==> src/rtl/uart_rx_core_if.sv <==
// Consumer-side bundle of the UART receiver: byte output, valid/ack handshake and status.
interface uart_rx_core_if;
    logic       read_en;
    logic [7:0] read_data;
    logic       data_valid;
    logic       frame_err;
    logic       overrun;
    logic       busy;

    modport master (
        input  read_en,
        output read_data,
        output data_valid,
        output frame_err,
        output overrun,
        output busy
    );

    modport slave (
        output read_en,
        input  read_data,
        input  data_valid,
        input  frame_err,
        input  overrun,
        input  busy
    );
endinterface

==> src/rtl/uart_rx_core.sv <==
// UART 8N1 receiver, LSB first: synchronised input, mid-bit start validation,
// centre sampling, one-byte holding register with valid/ack, framing-error and overrun flags.
module uart_rx_core #(
    parameter int unsigned BAUD_DIV = 5208,
    parameter int unsigned HALF_DIV = 2604
) (
    input  logic            clk_50M,
    input  logic            rst_n,
    input  logic            uart_rxd,
    uart_rx_core_if.master  bus
);

    localparam int unsigned CNT_W = $clog2(BAUD_DIV);
    localparam logic [CNT_W-1:0] BIT_END  = CNT_W'(BAUD_DIV - 1);
    localparam logic [CNT_W-1:0] HALF_END = CNT_W'(HALF_DIV - 1);

    typedef enum logic [2:0] {
        S_IDLE,
        S_START,
        S_DATA,
        S_STOP,
        S_WAIT_HI
    } state_t;

    state_t           r_state;
    state_t           w_state_next;
    logic             r_sync1;
    logic             r_rxd_s;
    logic             r_rxd_d;
    logic [CNT_W-1:0] r_cnt;
    logic [CNT_W-1:0] w_cnt_next;
    logic [2:0]       r_bit_idx;
    logic [2:0]       w_bit_idx_next;
    logic [7:0]       r_shreg;
    logic [7:0]       w_shreg_next;
    logic             w_good;
    logic             w_ferr;
    logic [7:0]       r_read_data;
    logic             r_data_valid;
    logic             r_frame_err;
    logic             r_overrun;
    logic             r_busy;

    // Two-flop synchroniser plus one delay flop for falling-edge detection; idle level is high.
    always_ff @(posedge clk_50M or negedge rst_n) begin
        if (!rst_n) begin
            r_sync1 <= 1'b1;
            r_rxd_s <= 1'b1;
            r_rxd_d <= 1'b1;
        end else begin
            r_sync1 <= uart_rxd;
            r_rxd_s <= r_sync1;
            r_rxd_d <= r_rxd_s;
        end
    end

    always_ff @(posedge clk_50M or negedge rst_n) begin
        if (!rst_n) begin
            r_state   <= S_IDLE;
            r_cnt     <= '0;
            r_bit_idx <= '0;
            r_shreg   <= '0;
        end else begin
            r_state   <= w_state_next;
            r_cnt     <= w_cnt_next;
            r_bit_idx <= w_bit_idx_next;
            r_shreg   <= w_shreg_next;
        end
    end

    // Next state; the bit counter restarts on every state entry and at each data-bit boundary.
    always_comb begin
        w_state_next   = r_state;
        w_cnt_next     = r_cnt + CNT_W'(1);
        w_bit_idx_next = r_bit_idx;
        w_shreg_next   = r_shreg;
        w_good         = 1'b0;
        w_ferr         = 1'b0;
        case (r_state)
            S_IDLE: begin
                w_cnt_next = '0;
                if (r_rxd_d && !r_rxd_s) begin
                    w_state_next = S_START;
                end
            end
            S_START: begin
                if (r_cnt == HALF_END) begin
                    w_cnt_next = '0;
                    if (!r_rxd_s) begin
                        w_state_next   = S_DATA;
                        w_bit_idx_next = '0;
                    end else begin
                        w_state_next = S_IDLE;
                    end
                end
            end
            S_DATA: begin
                if (r_cnt == BIT_END) begin
                    w_cnt_next     = '0;
                    w_shreg_next   = {r_rxd_s, r_shreg[7:1]};
                    w_bit_idx_next = r_bit_idx + 3'd1;
                    if (r_bit_idx == 3'd7) begin
                        w_state_next = S_STOP;
                    end
                end
            end
            S_STOP: begin
                if (r_cnt == BIT_END) begin
                    w_cnt_next = '0;
                    if (r_rxd_s) begin
                        w_good       = 1'b1;
                        w_state_next = S_IDLE;
                    end else begin
                        w_ferr       = 1'b1;
                        w_state_next = S_WAIT_HI;
                    end
                end
            end
            S_WAIT_HI: begin
                w_cnt_next = '0;
                if (r_rxd_s) begin
                    w_state_next = S_IDLE;
                end
            end
            default: begin
                w_cnt_next   = '0;
                w_state_next = S_IDLE;
            end
        endcase
    end

    // Holding register and status; a completing frame takes priority over the consumer ack.
    always_ff @(posedge clk_50M or negedge rst_n) begin
        if (!rst_n) begin
            r_read_data  <= '0;
            r_data_valid <= 1'b0;
            r_frame_err  <= 1'b0;
            r_overrun    <= 1'b0;
            r_busy       <= 1'b0;
        end else begin
            r_frame_err <= w_ferr;
            r_busy      <= (w_state_next != S_IDLE);
            if (w_good) begin
                r_read_data  <= r_shreg;
                r_data_valid <= 1'b1;
                if (r_data_valid && !bus.read_en) begin
                    r_overrun <= 1'b1;
                end
            end else if (bus.read_en && r_data_valid) begin
                r_data_valid <= 1'b0;
                r_overrun    <= 1'b0;
            end
        end
    end

    assign bus.read_data  = r_read_data;
    assign bus.data_valid = r_data_valid;
    assign bus.frame_err  = r_frame_err;
    assign bus.overrun    = r_overrun;
    assign bus.busy       = r_busy;

endmodule

==> src/flat_wrapper.sv <==
// flat-port wrapper written by rule: the top's interface ports become plain ports
module uart_rx_core_flat 
#(
    parameter int unsigned BAUD_DIV = 5208,
    parameter int unsigned HALF_DIV = 2604
)
  (clk_50M, rst_n, uart_rxd, bus_read_en, bus_read_data, bus_data_valid, bus_frame_err, bus_overrun, bus_busy);
  uart_rx_core_if bus_i ();
  input  logic clk_50M;
  input  logic rst_n;
  input  logic uart_rxd;
  input wire logic [$bits(bus_i.read_en)-1:0] bus_read_en;
  output wire logic [$bits(bus_i.read_data)-1:0] bus_read_data;
  output wire logic [$bits(bus_i.data_valid)-1:0] bus_data_valid;
  output wire logic [$bits(bus_i.frame_err)-1:0] bus_frame_err;
  output wire logic [$bits(bus_i.overrun)-1:0] bus_overrun;
  output wire logic [$bits(bus_i.busy)-1:0] bus_busy;
  assign bus_i.read_en = bus_read_en;
  assign bus_read_data = bus_i.read_data;
  assign bus_data_valid = bus_i.data_valid;
  assign bus_frame_err = bus_i.frame_err;
  assign bus_overrun = bus_i.overrun;
  assign bus_busy = bus_i.busy;
  uart_rx_core #(.BAUD_DIV(BAUD_DIV), .HALF_DIV(HALF_DIV)) u_core (.clk_50M(clk_50M), .rst_n(rst_n), .uart_rxd(uart_rxd), .bus(bus_i));
endmodule
==> config.mk <==
export PLATFORM = asap7
export DESIGN_NAME = uart_rx_core_flat
export DESIGN_NICKNAME = d
export VERILOG_FILES = /design/src/rtl/uart_rx_core_if.sv /design/src/rtl/uart_rx_core.sv /design/src/flat_wrapper.sv
export SDC_FILE = /design/constraint.sdc
export NUM_CORES = 1
export LEC_CHECK = 0
export ABC_AREA = 1
export BUFFER_PORTS_ARGS = -buffer_cell BUFx3_ASAP7_75t_R
export CAP_MARGIN = 5
export CORE_UTILIZATION = 45
export CORNER = BC
export DETAILED_ROUTE_END_ITERATION = 8
export PLACE_DENSITY = 0.68
export SETUP_SLACK_MARGIN = 10.0
export SYNTH_ARGS = -nofsm -noshare
export SYNTH_HDL_FRONTEND = slang
export SYNTH_SLANG_ARGS = --single-unit
==> constraint.sdc <==
# times in ps, capacitances in fF
create_clock -name clk_50M -period 230 [get_ports clk_50M]
set_input_delay 46 -clock clk_50M [delete_from_list [all_inputs] [get_ports clk_50M]]
set_output_delay 46 -clock clk_50M [all_outputs]
set_load 2 [all_outputs]
==> asap7_excerpts/config.mk <==
# Some lines of asap7/config.mk
# The design's config.mk overrides what is set with ?=.
export DONT_USE_CELLS          = *x1p*_ASAP7* *xp*_ASAP7*
export DONT_USE_CELLS          += SDF* ICG*
export PLACE_DENSITY ?= 0.60
export MIN_ROUTING_LAYER       ?= M2
export MIN_CLK_ROUTING_LAYER   ?= M4
export MAX_ROUTING_LAYER       ?= M7
==> asap7_excerpts/tech.lef <==
# Some lines of asap7/lef/asap7_tech_1x_201209.lef
LAYER M2
  TYPE ROUTING ;
  DIRECTION HORIZONTAL ;
  WIDTH 0.018 ;
  PITCH 0.045 0.036 ;
END M2
LAYER M3
  TYPE ROUTING ;
  DIRECTION VERTICAL ;
  PITCH 0.036 ;
  WIDTH 0.018 ;
END M3
LAYER M4
  TYPE ROUTING ;
  DIRECTION HORIZONTAL ;
  PITCH 0.048 ;
  WIDTH 0.024 ;
END M4
LAYER M5
  TYPE ROUTING ;
  DIRECTION VERTICAL ;
  PITCH 0.048 ;
  WIDTH 0.024 ;
END M5
LAYER M6
  TYPE ROUTING ;
  DIRECTION HORIZONTAL ;
  PITCH 0.064 ;
  WIDTH 0.032 ;
END M6
LAYER M7
  TYPE ROUTING ;
  DIRECTION VERTICAL ;
  PITCH 0.064 ;
  WIDTH 0.032 ;
  TYPE ROUTING ;
  DIRECTION VERTICAL ;
END M7
# Some lines of asap7/lef/asap7sc7p5t_28_R_1x_220121a.lef
SITE asap7sc7p5t
  CLASS CORE ;
  SIZE 0.054 BY 0.270 ;
END asap7sc7p5t
==> asap7_excerpts/setRC.tcl <==
# Some lines of asap7/setRC.tcl
# kohm/um and fF/um, for estimates until the routed wires are extracted.
set_layer_rc -layer M2 -resistance 4.62311E-02 -capacitance 1.84542E-01
set_layer_rc -layer M3 -resistance 3.63251E-02 -capacitance 1.53955E-01
set_layer_rc -layer M4 -resistance 2.03083E-02 -capacitance 1.89434E-01
set_layer_rc -layer M5 -resistance 1.93005E-02 -capacitance 1.71593E-01
set_layer_rc -layer M6 -resistance 1.18619E-02 -capacitance 1.76146E-01
set_layer_rc -layer M7 -resistance 1.25311E-02 -capacitance 1.47030E-01
set_wire_rc -signal -resistance 3.23151E-02 -capacitance 1.73323E-01
set_wire_rc -clock -resistance 5.13971E-02 -capacitance 1.44549E-01
==> asap7_excerpts/cells.lib <==
/* An excerpt, not the whole library; the values are those that the flow read. It holds, for a
   selection of cell families, the type with the most total area after synthesis of run 1. It also
   covers part of the worst setup path after synthesis of run 1. Some of that path's arcs have their
   delay table, with only the index points near the path's slews and loads. Units and nominal
   conditions, the same in each file, are given once. Everything else is left out. */
/* asap7/lib/NLDM/asap7sc7p5t_AO_RVT_FF_nldm_211120.lib.gz */
library (asap7sc7p5t_AO_RVT_FF_nldm_211120) {
  delay_model : table_lookup;
  capacitive_load_unit (1,ff);
  leakage_power_unit : "1pW";
  time_unit : "1ps";
  voltage_unit : "1V";
  input_threshold_pct_fall : 50;
  input_threshold_pct_rise : 50;
  nom_temperature : 0;
  nom_voltage : 0.77;
  output_threshold_pct_fall : 50;
  output_threshold_pct_rise : 50;
  slew_lower_threshold_pct_fall : 10;
  slew_lower_threshold_pct_rise : 10;
  slew_upper_threshold_pct_fall : 90;
  slew_upper_threshold_pct_rise : 90;
  operating_conditions (PVT_0P77V_0C) {
    process : 1;
    temperature : 0;
    voltage : 0.77;
  }
  lu_table_template (delay_template_7x7_x1) {
    variable_1 : input_net_transition;
    variable_2 : total_output_net_capacitance;
  }
  cell (AO21x2_ASAP7_75t_R) {
    area : 0.10206;
    pin (Y) {
      direction : output;
      function : "(A1 * A2) + (B)";
      timing () {
        related_pin : "A2";
        timing_sense : positive_unate;
        timing_type : combinational;
        cell_rise (delay_template_7x7_x1) {
          index_1 ("5, 10, 20");
          index_2 ("1.44, 2.88");
          values ( \
            "15.0702, 17.6039", \
            "16.5757, 19.0694", \
            "19.1779, 21.6981" \
          );
        }
      }
    }
    pin (A1) {
      direction : input;
      capacitance : 0.619635;
      rise_capacitance : 0.619635;
      fall_capacitance : 0.612907;
    }
    pin (A2) {
      direction : input;
      capacitance : 0.635558;
      rise_capacitance : 0.635482;
      fall_capacitance : 0.635558;
    }
    pin (B) {
      direction : input;
      capacitance : 0.635811;
      rise_capacitance : 0.628616;
      fall_capacitance : 0.635811;
    }
  }
}
/* asap7/lib/NLDM/asap7sc7p5t_INVBUF_RVT_FF_nldm_220122.lib.gz */
library (asap7sc7p5t_INVBUF_RVT_FF_nldm_211120) {
  lu_table_template (delay_template_7x7_x1) {
    variable_1 : input_net_transition;
    variable_2 : total_output_net_capacitance;
  }
  cell (BUFx12f_ASAP7_75t_R) {
    area : 0.26244;
    pin (Y) {
      direction : output;
      function : "A";
      timing () {
        related_pin : "A";
        timing_sense : positive_unate;
        timing_type : combinational;
        cell_rise (delay_template_7x7_x1) {
          index_1 ("20, 40, 80");
          index_2 ("5.76, 11.52");
          values ( \
            "15.7783, 17.655", \
            "19.1883, 21.0962", \
            "23.5832, 25.5927" \
          );
        }
      }
    }
    pin (A) {
      direction : input;
      capacitance : 2.60175;
      rise_capacitance : 2.60175;
      fall_capacitance : 2.59691;
    }
  }
  cell (INVx1_ASAP7_75t_R) {
    area : 0.04374;
    leakage_power () {
      value : 32.6162;
    }
    pin (Y) {
      direction : output;
      function : "!A";
    }
    pin (A) {
      direction : input;
      capacitance : 0.683716;
      rise_capacitance : 0.683678;
      fall_capacitance : 0.683716;
    }
  }
}
/* asap7/lib/NLDM/asap7sc7p5t_OA_RVT_FF_nldm_211120.lib.gz */
library (asap7sc7p5t_OA_RVT_FF_nldm_211120) {
  cell (OAI21x1_ASAP7_75t_R) {
    area : 0.11664;
    leakage_power () {
      value : 91.5746;
    }
    pin (Y) {
      direction : output;
      function : "(!A1 * !A2) + (!B)";
    }
    pin (A1) {
      direction : input;
      capacitance : 1.23921;
      rise_capacitance : 1.23921;
      fall_capacitance : 1.22492;
    }
    pin (A2) {
      direction : input;
      capacitance : 1.07892;
      rise_capacitance : 1.07761;
      fall_capacitance : 1.07892;
    }
    pin (B) {
      direction : input;
      capacitance : 1.37889;
      rise_capacitance : 1.37827;
      fall_capacitance : 1.37889;
    }
  }
}
/* asap7/lib/NLDM/asap7sc7p5t_SIMPLE_RVT_FF_nldm_211120.lib.gz */
library (asap7sc7p5t_SIMPLE_RVT_FF_nldm_250407) {
  lu_table_template (delay_template_7x7) {
    variable_1 : input_net_transition;
    variable_2 : total_output_net_capacitance;
  }
  cell (AND2x4_ASAP7_75t_R) {
    area : 0.1458;
    pin (Y) {
      direction : output;
      function : "(A * B)";
      timing () {
        related_pin : "A";
        timing_sense : positive_unate;
        timing_type : combinational;
        cell_fall (delay_template_7x7) {
          index_1 ("10, 20, 40");
          index_2 ("2.88, 5.76");
          values ( \
            "15.9704, 18.202", \
            "19.2737, 21.5035", \
            "24.3851, 26.717" \
          );
        }
      }
    }
    pin (A) {
      direction : input;
      capacitance : 1.12829;
      rise_capacitance : 1.12829;
      fall_capacitance : 1.10568;
    }
    pin (B) {
      direction : input;
      capacitance : 1.0873;
      rise_capacitance : 1.08537;
      fall_capacitance : 1.0873;
    }
  }
  cell (NAND2x1_ASAP7_75t_R) {
    area : 0.08748;
    cell_leakage_power : 73.0228;
    leakage_power () {
      value : 73.0228;
    }
    pin (Y) {
      direction : output;
      function : "(!A) + (!B)";
    }
    pin (A) {
      direction : input;
      capacitance : 1.07898;
      rise_capacitance : 1.07898;
      fall_capacitance : 1.04531;
    }
    pin (B) {
      direction : input;
      capacitance : 1.08055;
      rise_capacitance : 1.07894;
      fall_capacitance : 1.08055;
    }
  }
  cell (NAND2x2_ASAP7_75t_R) {
    area : 0.1458;
    pin (Y) {
      direction : output;
      function : "(!A) + (!B)";
      timing () {
        related_pin : "B";
        timing_sense : negative_unate;
        timing_type : combinational;
        cell_rise (delay_template_7x7) {
          index_1 ("5, 10, 20");
          index_2 ("11.52, 23.04");
          values ( \
            "20.1678, 35.4578", \
            "21.8378, 37.182", \
            "25.23, 40.6147" \
          );
        }
      }
    }
    pin (A) {
      direction : input;
      capacitance : 2.09909;
      rise_capacitance : 2.09909;
      fall_capacitance : 2.03619;
    }
    pin (B) {
      direction : input;
      capacitance : 2.22176;
      rise_capacitance : 2.21795;
      fall_capacitance : 2.22176;
    }
  }
  cell (NOR2x1_ASAP7_75t_R) {
    area : 0.08748;
    cell_leakage_power : 45.8729;
    leakage_power () {
      value : 45.8729;
    }
    pin (Y) {
      direction : output;
      function : "(!A * !B)";
    }
    pin (A) {
      direction : input;
      capacitance : 1.08944;
      rise_capacitance : 1.05275;
      fall_capacitance : 1.08944;
    }
    pin (B) {
      direction : input;
      capacitance : 1.10419;
      rise_capacitance : 1.10419;
      fall_capacitance : 1.10223;
    }
  }
  cell (NOR2x2_ASAP7_75t_R) {
    area : 0.1458;
    pin (Y) {
      direction : output;
      function : "(!A * !B)";
      timing () {
        related_pin : "A";
        timing_sense : negative_unate;
        timing_type : combinational;
        cell_fall (delay_template_7x7) {
          index_1 ("10, 20, 40");
          index_2 ("2.88, 5.76, 11.52");
          values ( \
            "10.2645, 13.7471, 20.5541", \
            "13.02, 16.8879, 23.7455", \
            "16.8085, 21.8272, 29.9906" \
          );
        }
      }
      timing () {
        related_pin : "B";
        timing_sense : negative_unate;
        timing_type : combinational;
        cell_fall (delay_template_7x7) {
          index_1 ("5, 10, 20, 40");
          index_2 ("2.88, 5.76");
          values ( \
            "7.70801, 11.1926", \
            "9.18673, 12.7118", \
            "11.553, 15.7468", \
            "14.6501, 20.1329" \
          );
        }
      }
    }
    pin (A) {
      direction : input;
      capacitance : 2.10831;
      rise_capacitance : 2.03878;
      fall_capacitance : 2.10831;
    }
    pin (B) {
      direction : input;
      capacitance : 2.22658;
      rise_capacitance : 2.22658;
      fall_capacitance : 2.22236;
    }
  }
}
/* asap7/lib/NLDM/asap7sc7p5t_SEQ_RVT_FF_nldm_220123.lib */
library (asap7sc7p5t_SEQ_RVT_FF_nldm_220123) {
  lu_table_template (delay_template_7x7) {
    variable_1 : input_net_transition;
    variable_2 : total_output_net_capacitance;
  }
  cell (DFFASRHQNx1_ASAP7_75t_R) {
    area : 0.37908;
    leakage_power () {
      value : 190.671;
    }
    pin (QN) {
      direction : output;
      function : "IQN";
      timing () {
        related_pin : "CLK";
        timing_sense : non_unate;
        timing_type : rising_edge;
        cell_rise (delay_template_7x7) {
          index_1 ("5, 10");
          index_2 ("1.44, 2.88, 5.76");
          values ( \
            "40.4758, 46.3054, 55.9834", \
            "42.001, 47.8334, 57.5094" \
          );
        }
      }
    }
    pin (CLK) {
      direction : input;
      capacitance : 0.503152;
      rise_capacitance : 0.503152;
      fall_capacitance : 0.502958;
    }
    pin (D) {
      direction : input;
      capacitance : 0.623429;
      rise_capacitance : 0.623429;
      fall_capacitance : 0.620511;
    }
    pin (RESETN) {
      direction : input;
      capacitance : 0.802909;
      rise_capacitance : 0.802909;
      fall_capacitance : 0.800303;
    }
    pin (SETN) {
      direction : input;
      capacitance : 1.16446;
      rise_capacitance : 1.16211;
      fall_capacitance : 1.16446;
    }
    ff (IQN,IQNN) {
      clear : "!SETN";
      clocked_on : "CLK";
      next_state : "!D";
      preset : "!RESETN";
    }
  }
}
# Word level (Yosys, flattened, before mapping)
# Index checks and enable logic that the tools add are counted.
dict set report word_totals {
  elab_cells 64
  in_bits 4
  regBits 42
}
dict set report op_classes {
  mux 26
  reduce_logical 13
  addsub 2
  eq_ne 11
}
# cell count
set op_table {}
lappend op_table {{$mux 3} 10}
lappend op_table {{$mux 13} 2}
lappend op_table {{$pmux 13 s2} 1}
lappend op_table {{$pmux 3 s5} 1}
lappend op_table {{$add 13x1->13 const B} 1}
lappend op_table {{$eq 13x12->1 const B} 1}
lappend op_table {{$eq 13x13->1 const B} 1}
lappend op_table {{$mux 1} 10}
lappend op_table {{$eq 3x2->1 const B} 2}
lappend op_table {{$eq 3x3->1 const B} 2}
lappend op_table {{$pmux 3 s2} 1}
lappend op_table {{$ne 2x1->1 const B} 2}
lappend op_table {{$ne 2x2->1 const B} 2}
lappend op_table {{$reduce_and 2->1} 2}
lappend op_table {{$reduce_and 4->1} 1}
lappend op_table {{$reduce_bool 2->1} 2}
lappend op_table {{$add 3x1->3 const B} 1}
lappend op_table {{$eq 3x1->1 const B} 1}
lappend op_table {{$logic_and 1x1->1} 3}
lappend op_table {{$logic_not 3->1} 1}
lappend op_table {{$reduce_bool 3->1} 1}
lappend op_table {{$logic_not 1->1} 2}
lappend op_table {{$mux 2} 1}
lappend op_table {{$reduce_or 2->1} 1}

# Depth between registers and ports, before layout
# Gate-level depths: netlist of run 1.
dict set report depth {
  depth_word 5
  depth_mapped 9
  depth_no_buf 8
}

# Worst setup path after synthesis of run 1
# Ideal clock, no wire load.
dict set report synth_path {
  path_type {reg2reg}
  from {register u_core.r_cnt[0]}
  to {register u_core.r_read_data[0] (netlist: u_core.bus.read_data[0])}
  stages_incl_launch_ff 9
  t_required_ps 215.4
  arrival_ps 180.3
  path_slack_ps 35.1
  setup_ps 14.6
  n_path_buf 2
  cell_sequence {DFFASRHQNx1 > NOR2x2 > AND2x4 > NAND2x2 > NOR2x2 > BUFx12f > NAND2x2 > BUFx12f > AO21x2}
}
dict set report synth_via {
  elab_chain_cells 3
}
# element line_no
set synth_lines {}
lappend synth_lines {{from (decl)} uart_rx_core.sv:30} ;# logic [CNT_W-1:0] r_cnt;
lappend synth_lines {{from (signal assigned)} uart_rx_core.sv:65} ;# r_cnt <= w_cnt_next;
lappend synth_lines {{$eq 13x13->1} uart_rx_core.sv:108} ;# if (r_cnt == BIT_END) begin
lappend synth_lines {{$mux 1} uart_rx_core.sv:108}
lappend synth_lines {{$mux 1} uart_rx_core.sv:79} ;# case (r_state)
lappend synth_lines {{to (signal assigned)} uart_rx_core.sv:144} ;# r_read_data <= r_shreg;
lappend synth_lines {{to (decl)} uart_rx_core.sv:38} ;# logic [7:0] r_read_data;
# Every way passes these cells.
# A chain may end at the register's enable or synchronous reset.

# Worst setup path in the final report of run 1
dict set report layout_path {
  from {register u_core.r_cnt[2]}
  to {register u_core.r_shreg[4]}
}
dict set report layout_via {
  elab_chain_cells 2
}
# element line_no
set layout_lines {}
lappend layout_lines {{$eq 13x13->1} uart_rx_core.sv:98} ;# if (r_cnt == BIT_END) begin
lappend layout_lines {{$reduce_and 2->1 (no line)} n/a}
lappend layout_lines {{to (signal assigned)} uart_rx_core.sv:67} ;# r_shreg <= w_shreg_next;
lappend layout_lines {{to (decl)} uart_rx_core.sv:34} ;# logic [7:0] r_shreg;
# Every way passes these cells.

# The excerpt's cells in the synthesized netlist of run 1
# cell_type count area_um2
set synth_cells_by_type {}
lappend synth_cells_by_type {DFFASRHQNx1 42 15.921}
lappend synth_cells_by_type {OAI21x1 20 2.333}
lappend synth_cells_by_type {NOR2x1 22 1.925}
lappend synth_cells_by_type {INVx1 42 1.837}
lappend synth_cells_by_type {NAND2x1 19 1.662}
lappend synth_cells_by_type {AO21x2 8 0.816}
lappend synth_cells_by_type {BUFx12f 2 0.525}
lappend synth_cells_by_type {NAND2x2 3 0.437}
lappend synth_cells_by_type {NOR2x2 2 0.292}
lappend synth_cells_by_type {AND2x4 1 0.146}
lappend synth_cells_by_type {{types not in the excerpt (20)} 66 7.173}
lappend synth_cells_by_type {{all cells} 227 33.067}

# Slew, load and delay along the worst setup path after synthesis of run 1
# Ideal clock, no wire load.
dict set report synth_path_start {
  path_type {reg2reg}
  launch_clk_at_ps 0.0
}
# cell_type arc edges input_slew_ps load_fF arc_delay_ps t_out_ps
set synth_path_arcs {}
lappend synth_path_arcs {DFFASRHQNx1 {CLK to QN} {rise to rise} 0.0 3.69 47.5 47.5}
lappend synth_path_arcs {NOR2x2 {A to Y} {rise to fall} 32.1 3.83 16.8 64.3}
lappend synth_path_arcs {AND2x4 {A to Y} {fall to fall} 19.2 3.72 19.6 84.0}
lappend synth_path_arcs {NAND2x2 {A to Y} {fall to rise} 8.4 3.30 11.4 95.4}
lappend synth_path_arcs {NOR2x2 {B to Y} {rise to fall} 15.3 3.68 11.5 106.9}
lappend synth_path_arcs {BUFx12f {A to Y} {fall to fall} 14.6 9.80 16.5 123.4}
lappend synth_path_arcs {NAND2x2 {B to Y} {fall to rise} 8.7 12.00 22.0 145.4}
lappend synth_path_arcs {BUFx12f {A to Y} {rise to rise} 41.4 7.71 20.0 165.4}
lappend synth_path_arcs {AO21x2 {A2 to Y} {rise to rise} 9.2 0.62 14.9 180.3}
dict set report synth_path_end {
  arrival_ps 180.3
  t_required_ps 215.4
  path_slack_ps 35.1
}

==> out/qor.csv, run 1 <==
metric,value,unit
status,"finished, final reports clean",
htreeDepth,2,
place_inst,347,
num-fill-cells,395,
timing.rr.start,u_core.r_cnt[2],
ys_warn_count,1,
worst_pin_slew,97.7,ps
multi_input_area,14.3,um^2
crit_family,simple AND/OR/NAND/NOR gates,
cts_root_buf,BUFx2,
synthesis.area,33.1,um^2
die_w,10.6,um
drt_wl_total,501,um
area_growth,17.1,%
period_minus_slack,212,ps
instances_no_fill,358,
setup_viol,0,
peakVddDrop,3.32,mV
numCtsBuffers,5,
rr_endpoint,u_core.r_shreg[4],
seq_area,15.9,um^2
leakagePower,18.8,nW
dr_total_vias,2007,
grt_pass1_wl,865,um
io-pin-count,16,
clock-sinks,42,
first_global_vias,1936,
grt_max_degree,43,
cp_slowest_cell,DFFASRHQNx1,
cp_data_arrival_time,240,ps
placementRows,31,
power.density,13500,nW/um^2
rrSetupSlack,18,ps
cts_resized,0,
reg2reg_depth,7,
insertion_delay,42,ps
dp_hpwl,382,um
clk_path_buf_depth,2,
tns,0,ps
synth_cells,227,
gp_congestion,0.546,
drv_cap,0,
slew-limit-headroom,69.5,%
drive_gt1_share,22.3,%
avgViaCountPerCell,5.61,
syn_area_per_cell,0.146,um^2
max_stage_delay,52,ps
fin_worst_skew,5.46,ps
maxSlewViolCount,0,
cp.required,257,ps
layout_common_cells,"INVx1, DFFASRHQNx1, TIEHIx1, BUFx3, NOR2x1",
grt_usage,6.05,%
synth.distinct_cells,30,
worstPathBufferInverterCount,2,
ant_nets,0,
synth.yosys.seq_area_share,48.1,%
rsz0062_at_grt,yes,
crit_path_end_kind,register,
dr.pass1.iters,2,
crit_fanout,11,
core_area,71.4,um^2
fmax,4710,MHz
port_buffers,15,
initial_core_util,46.3,%
n_antenna_cell,0,
nNetsFinal,299,
cp_cell_sequence,"INVx1, AND2x4, NAND2x2, NOR2x2, NAND2x1, BUFx3, OAI21x1",
start_kind,register,
die_h,10.6,um
gr-total-overflow,0,
drcViolationCount,0,
hold_class,primary input to async pin,
post-route-period-util,92.3,%
drtIter0Drc,18,
cts_tree,done,
dieArea,112,um^2
synth-seq-cells,42,
worstSetupPathType,register to register,
cts.clk_slew.worst_paths,32,ps
wl_per_cell,1.40,um
hold_violations,0,
[state kept, by name, summed over array words and instances (netlist names)]
name and cells:
u_core.bus.busy 1, u_core.bus.data_valid 1, u_core.bus.frame_err 1, u_core.bus.overrun 1
u_core.bus.read_data 8, u_core.r_bit_idx 3, u_core.r_cnt 13, u_core.r_rxd_d 1
u_core.r_rxd_s 1, u_core.r_shreg 8, u_core.r_state 3, u_core.r_sync1 1
[Yosys cell counts]
| cell | count | area, um^2 |
|---|---|---|
| XOR2x2 | 2 | 0.321 |
| NOR2x2 | 2 | 0.292 |
| OAI21x1 | 20 | 2.33 |
| OR2x2 | 1 | 0.0875 |
| AND3x1 | 14 | 1.22 |
| BUFx3 | 1 | 0.0875 |
| NAND2x1 | 19 | 1.66 |
| AND2x4 | 1 | 0.146 |
| BUFx12f | 2 | 0.525 |
| AND2x2 | 9 | 0.787 |
| AND4x1 | 2 | 0.204 |
| TIEHIx1 | 1 | 0.0437 |
| AND4x2 | 1 | 0.117 |
| OR5x1 | 1 | 0.117 |
| OA21x2 | 3 | 0.306 |
| NAND2x2 | 3 | 0.437 |
| NAND3x1 | 9 | 1.44 |
| AO21x1 | 9 | 0.787 |
| DFFASRHQNx1 | 42 | 15.9 |
| BUFx2 | 1 | 0.0729 |
| INVx1 | 42 | 1.84 |
| NOR3x1 | 2 | 0.321 |
| AO21x2 | 8 | 0.816 |
| OAI22x1 | 1 | 0.146 |
| BUFx6f | 2 | 0.292 |
| OR3x2 | 1 | 0.102 |
| XNOR2x2 | 1 | 0.160 |
| AOI21x1 | 4 | 0.467 |
| NOR2x1 | 22 | 1.92 |
| OR3x1 | 1 | 0.0875 |
[power by group]
group	total (mW)	switching (mW)	internal [mW]
sequential	0.222	0.0215	0.201
combinational	0.138	0.0784	0.0599
clock	0.164	0.0979	0.0656
total	0.524	0.198	0.327
[through the flow]
step | hold WS, ps | power, mW | util, % | area [um^2] | setup WS, ps
final | 11.6 | 0.524 | 54.2 | 38.7 | 17.7
after CTS | 11.3 | 0.525 | 54.0 | 38.5 | 17.1
after global routing | 9.48 | 0.542 | 54.2 | 38.7 | 9.72
after floorplan | 20.2 | 0.345 | - | 34.9 | 35.1
after global placement | 31.0 | 0.362 | 52.8 | 37.7 | 23.4
after detailed placement | 31.2 | 0.363 | 52.8 | 37.7 | 23.6
[final cells by class]
cell class              count  share of cell area (%)
well taps                  62                    4.67
tie cells                  42                    4.74
multi-input cells         136                    36.9
clock buffers               6                    1.54
repair buffers             26                    5.84
clock inverters             2                   0.452
inverters                  42                    4.74
flip-flops and latches     42                    41.1
[repair_timing]
action                                  4_1_cts  5_1_grt
endpoints found under the setup margin        0        2
hold buffers                                  1        0
setup buffers                                 0        2
endpoints found under the hold margin         1        0
[worst max-delay path by stage]
stage | startpoint | endpoint | slack [ps] | cells past startpoint
2_1_floorplan | u_core.r_cnt[0] | u_core.bus.read_data[0] | 35 | 8
3_3_place_gp | u_core.r_cnt[0] | u_core.r_cnt[9] | 23 | 8
3_5_place_dp | u_core.r_cnt[0] | u_core.r_cnt[9] | 24 | 8
4_1_cts | u_core.r_cnt[0] | u_core.r_cnt[10] | 17 | 8
5_1_grt | u_core.r_cnt[2] | u_core.bus.overrun | 10 | 7
6_report | u_core.r_cnt[2] | u_core.r_shreg[4] | 18 | 7
[metal layers]
layer | part of all wire [%] | track usage, % | up-vias | wire length, um
M3 | 53 | 13.1 | 62 | 264
M7 | 0 | 0 | - | 0
M6 | 0 | 0 | 0 | 0
M5 | 2.4 | 1.67 | 0 | 12
M4 | 5.6 | 1.97 | 15 | 28
M1 | - | - | 807 | -
M2 | 39 | 12.6 | 1123 | 195
[logic make-up after synthesis]
logic type | count (synthesis) | synth area share [%]
simple gates | 88 | 27.1
buf+inv | 48 | 8.51
compound gates | 45 | 14.7
flops | 42 | 48.1
xor+xnor | 3 | 1.46
other cells | 1 | 0.132
Note: power is estimated with default switching activity, not from simulation.
==> inputs of run 2 (changes only) <==
--- a/config.mk
+++ b/config.mk
@@ -6,12 +6,13 @@
 export NUM_CORES = 1
 export LEC_CHECK = 0
 export ABC_AREA = 1
-export BUFFER_PORTS_ARGS = -buffer_cell BUFx3_ASAP7_75t_R
 export CAP_MARGIN = 5
 export CORE_UTILIZATION = 45
 export CORNER = BC
 export DETAILED_ROUTE_END_ITERATION = 8
-export PLACE_DENSITY = 0.68
+export DONT_BUFFER_PORTS = 1
+export PLACE_DENSITY = 0.66
+export RECOVER_POWER = 50
 export SETUP_SLACK_MARGIN = 10.0
 export SYNTH_ARGS = -nofsm -noshare
 export SYNTH_HDL_FRONTEND = slang
==> out/qor.csv, run 2 (synthesis results as in run 1) <==
metric,value,unit,change
start_kind,register,,
period_minus_slack,214,ps,+2.08 ps
placed_area,36.4,um^2,-3.5%
leakagePower,18.3,nW,-2.7%
clk_path_buf_depth,2,,unchanged
numCtsBuffers,5,,unchanged
gp_congestion,0.530,,-2.8%
post-route-period-util,93.2,%,+0.90 points
crit_start,u_core.r_cnt[0],,
fin_util,53.2,%,-0.98 points
fmax,4660,MHz,-0.97%
hold_start,bus_read_en,,
cts_tree,done,,
power.density,13800,nW/um^2,+1.7%
timing.rr.start,u_core.r_cnt[0],,
cts_root_buf,BUFx2,,
peakVddDrop,3.23,mV,-2.7%
wl_per_cell,1.47,um,+4.8%
max_flop_register,u_core.r_cnt,,
total_power,0.523,mW,-0.17%
drcViolationCount,0,,unchanged
hold_violations,0,,unchanged
setup_viol,0,,unchanged
worstSetupPathType,register to register,,
die_h,10.6,um,unchanged
htreeDepth,2,,unchanged
design_area,38.0,um^2,-1.8%
dr.pass1.iters,4,,+2
rsz0062_at_grt,no,,
drtIter0Drc,27,,+9
io-pin-count,16,,unchanged
fin_worst_skew,4.68,ps,-0.786 ps
core_area,71.4,um^2,unchanged
num-fill-cells,381,,-3.5%
clock-sinks,42,,unchanged
area_growth,15.0,%,
grt_max_degree,43,,unchanged
n_antenna_cell,0,,unchanged
tns,0,ps,unchanged
grt_pass1_wl,870,um,+0.58%
drt_wl_total,512,um,+2.2%
drv_cap,0,,unchanged
worst_pin_slew,138,ps,+40.6 ps
layout_common_cells,"INVx1, DFFASRHQNx1, TIEHIx1, NOR2x1, OAI21x1",,
cp.required,258,ps,about the same
dr_total_vias,2017,,+0.50%
nNetsFinal,290,,-3.0%
avgViaCountPerCell,5.78,,+3.1%
dieArea,112,um^2,unchanged
ant_nets,0,,unchanged
grt_usage,6.07,%,+0.020 points
slew-limit-headroom,56.8,%,-13 points
crit_path_end_kind,register,,
dp_hpwl,378,um,-1.1%
cp_data_arrival_time,242,ps,+3 ps
gr-total-overflow,0,,unchanged
timing.hold.ws,10.3,ps,-1.29 ps
cts.clk_slew.worst_paths,30,ps,about the same
insertion_delay,41,ps,about the same
die_w,10.6,um,unchanged
placementRows,31,,unchanged
rrSetupSlack,16,ps,-2 ps
port_buffers,0,,-15
drive_gt1_share,20.2,%,-2.1 points
first_global_vias,1886,,-2.6%
maxSlewViolCount,0,,unchanged
initial_core_util,46.3,%,unchanged
hold_class,primary input to register,,
largest_register_ffs,13,,unchanged
crit_fanout,11,,unchanged
status,"finished, final reports clean",,
## run 2: cell count changes in the layout (fill, tap and decap cells not counted), sizes merged
cell / delta
BUF: -9
## run 2: path summary, 6_finish.rpt
path	to	cells after the start
max	u_core.r_cnt[2]	7
min	u_core.bus.data_valid	3
max reg2reg	u_core.r_cnt[2]	7
min reg2reg	u_core.r_rxd_s	1
max in group asynchronous	u_core.r_sync1	1
min in group asynchronous	u_core.r_shreg[1]	1
## run 2: layer usage
metal / up-vias / wire [um] / global-route usage, %
M3: 74 / 273 / 12.9
M1: 789 / - / -
M6: 0 / 0 / 0
M4: 16 / 27 / 1.90
M5: 0 / 16 / 1.63
M7: - / 0 / 0
M2: 1138 / 194 / 13.0
## run 2: repair_timing
item                                   in CTS  in global routing
setup buffers                               0                  6
gates resized for setup                     0                  1
endpoints found under the hold margin      43                  0
hold buffers                                3                  0
setup endpoints to repair                   0                 16
## run 2: metrics by stage
step,setup slack (ps),std cells
finish,15.6,349
global route,9.89,349
CTS,13.3,343
detailed placement,17.6,332
global placement,19.1,332
floorplan,35.1,268
## run 2: area by class of cell
class / count / area, um^2 / share of cell area [%]
Clock inverter: 2 / 0.175 / 0.460
Tap cell: 62 / 1.81 / 4.75
Inverter: 42 / 1.84 / 4.83
Timing Repair Buffer: 17 / 1.50 / 3.95
Sequential cell: 42 / 15.9 / 41.9
Clock buffer: 6 / 0.598 / 1.57
Tie cell: 42 / 1.84 / 4.83
Multi-Input combinational cell: 136 / 14.3 / 37.7
## run 2: report_power, final
part | switching (mW) | leakage [nW] | internal, mW | total [mW]
clock network | 0.0992 | 0.576 | 0.0656 | 0.165
logic | 0.0785 | 13.3 | 0.0578 | 0.136
registers | 0.0213 | 4.36 | 0.201 | 0.222
total | 0.199 | 18.3 | 0.324 | 0.523
## run 2: critical path, stage by stage (launching register included)
cell	delay, ps
DFFASRHQNx1	56
NOR2x2	18
AND2x4	21
NAND2x2	12
NOR2x2	23
OAI21x1	28
BUFx3	23
AND3x1	19
==> inputs of run 3 (changes only) <==
--- a/config.mk
+++ b/config.mk
@@ -7,11 +7,13 @@
 export LEC_CHECK = 0
 export ABC_AREA = 1
 export CAP_MARGIN = 5
-export CORE_UTILIZATION = 45
+export CORE_UTILIZATION = 63
 export CORNER = BC
+export CTS_BUF_LIST = BUFx16f_ASAP7_75t_R
 export DETAILED_ROUTE_END_ITERATION = 8
 export DONT_BUFFER_PORTS = 1
-export PLACE_DENSITY = 0.66
+export GPL_ROUTABILITY_DRIVEN = 0
+export PLACE_DENSITY = 0.85
 export RECOVER_POWER = 50
 export SETUP_SLACK_MARGIN = 10.0
 export SYNTH_ARGS = -nofsm -noshare
==> out/qor.csv, run 3 (synthesis results as in run 1) <==
metric,value,unit,change
status,"finished, final reports clean",,
port_buffers,0,,unchanged
cp-endpoint,u_core.bus.read_data[1],,
dp_hpwl,370,um,-2.1%
initial_core_util,65.6,%,+19 points
gr-total-overflow,0,,unchanged
maxSlewViolCount,0,,unchanged
crit_start,u_core.r_cnt[12],,
layout_common_cells,"INVx1, DFFASRHQNx1, TIEHIx1, NOR2x1, OAI21x1",,
post-route-period-util,92.2,%,-1.0 points
area_growth,16.4,%,
io-pin-count,16,,unchanged
seq_area,15.9,um^2,unchanged
cts_root_buf,BUFx16f,,
hold_class,primary input to register,,
rrSetupSlack,18,ps,+2 ps
cp_data_arrival_time,230,ps,-12 ps
slew-limit-headroom,57.8,%,+1.0 points
clock-sinks,42,,unchanged
wl_m2,186,um,-4.1%
dieArea,85.5,um^2,-24%
first_global_vias,1962,,+4.0%
die_w,9.24,um,-13%
wl_m3,297,um,+8.8%
placed_area,36.1,um^2,-0.88%
cts_resized,0,,unchanged
core_area,50.4,um^2,-29%
design_area,38.5,um^2,+1.3%
peakVddDrop,7.62,mV,+140%
timing.hold.ws,1.82,ps,-8.50 ps
worstSetupPathType,register to register,,
wl_per_cell,1.61,um,+10%
start_kind,register,,
crit_path_end_kind,register,,
rsz0062_at_grt,no,,
die_h,9.24,um,-13%
fmax,4720,MHz,+1.1%
tns,0,ps,unchanged
cp.required,248,ps,-10 ps
wl_m4,40,um,+48%
clk_path_buf_depth,2,,unchanged
dr_total_vias,2090,,+3.6%
grt_pass1_wl,881,um,+1.3%
drv_cap,0,,unchanged
cts_tree,done,,
setup_viol,0,,unchanged
insertion_delay,33,ps,-9 ps
drtIter0Drc,35,,+30%
drive_gt1_share,19.0,%,-1.2 points
cts.clk_slew.worst_paths,9,ps,-21 ps
fin_worst_skew,3.03,ps,-1.64 ps
reg2reg_depth,8,,+1
multi_input_area,14.3,um^2,-0.41%
ant_nets,0,,unchanged
rr_endpoint,u_core.bus.read_data[1],,
power.density,17800,nW/um^2,+30%
hold_start,uart_rxd,,
worst_pin_slew,135,ps,-3.30 ps
avgViaCountPerCell,6.22,,+7.6%
htreeDepth,2,,unchanged
hold_violations,0,,unchanged
grt_usage,7.88,%,+1.8 points
num-fill-cells,259,,-32%
max_flop_register,u_core.r_cnt,,
timing.rr.start,u_core.r_cnt[12],,
drcViolationCount,0,,unchanged
largest_register_ffs,13,,unchanged
nNetsFinal,287,,-1.0%
numCtsBuffers,5,,unchanged
drt_wl_total,542,um,+5.9%
dr.pass1.iters,4,,unchanged
crit_fanout,10,,-1
grt_max_degree,41,,-4.7%
period_minus_slack,212,ps,-2.32 ps
leakagePower,19.0,nW,+3.9%
placementRows,26,,-16%
n_antenna_cell,0,,unchanged
==> run 3: critical path, stage by stage (launching register included) <==
cell	delay, ps
DFFASRHQNx1	51
INVx1	18
NAND2x1	9
OR3x2	29
NOR2x2	18
NAND2x2	20
BUFx6f	23
NOR2x1	8
AO21x2	13
==> run 3: worst min-delay path by stage <==
stage	end	cells after the start	slack, ps
6_report	u_core.r_sync1	0	2
5_1_grt	u_core.r_sync1	0	1
4_1_cts	u_core.r_sync1	0	2
3_5_place_dp	u_core.r_cnt[12]	0	30
3_3_place_gp	u_core.r_cnt[8]	0	30
2_1_floorplan	u_core.r_rxd_d	0	20
==> run 3: per-stage QoR <==
stage                     utilization, %  std cells  setup slack [ps]  total power [mW]
after global routing                76.4        336              12.0             0.703
after detailed placement            71.5        321              19.7             0.351
after global placement              71.5        321              24.9             0.350
after floorplan                        -        268              35.1             0.345
final                               76.4        336              17.9             0.687
after CTS                           75.5        331              17.4             0.680
==> run 3: layer usage <==
metal | up-vias | track usage (%) | share of wire (%)
M5 | 0 | 2.51 | 3.1
M2 | 1180 | 16.9 | 34
M7 | - | 0 | 0
M3 | 108 | 17.0 | 55
M6 | 0 | 0 | 0
M4 | 19 | 1.79 | 7.4
M1 | 783 | - | -
==> run 3: power breakdown <==
part | switching (mW) | internal [mW]
Sequential | 0.0226 | 0.204
Clock | 0.118 | 0.205
Combinational | 0.0785 | 0.0588
==> run 3: final cells by class <==
class | count | area share, %
flip-flops and latches | 42 | 41.3
multi-input cells | 136 | 37.1
inverters | 42 | 4.77
tie cells | 42 | 4.77
clock buffers | 5 | 4.17
well taps | 52 | 3.94
repair buffers | 14 | 3.26
clock inverters | 3 | 0.644
==> run 3: what timing repair did <==
item	CTS	global route
endpoints found under the hold margin	40	0
setup buffers	0	5
setup endpoints to repair	0	2
hold buffers	2	0
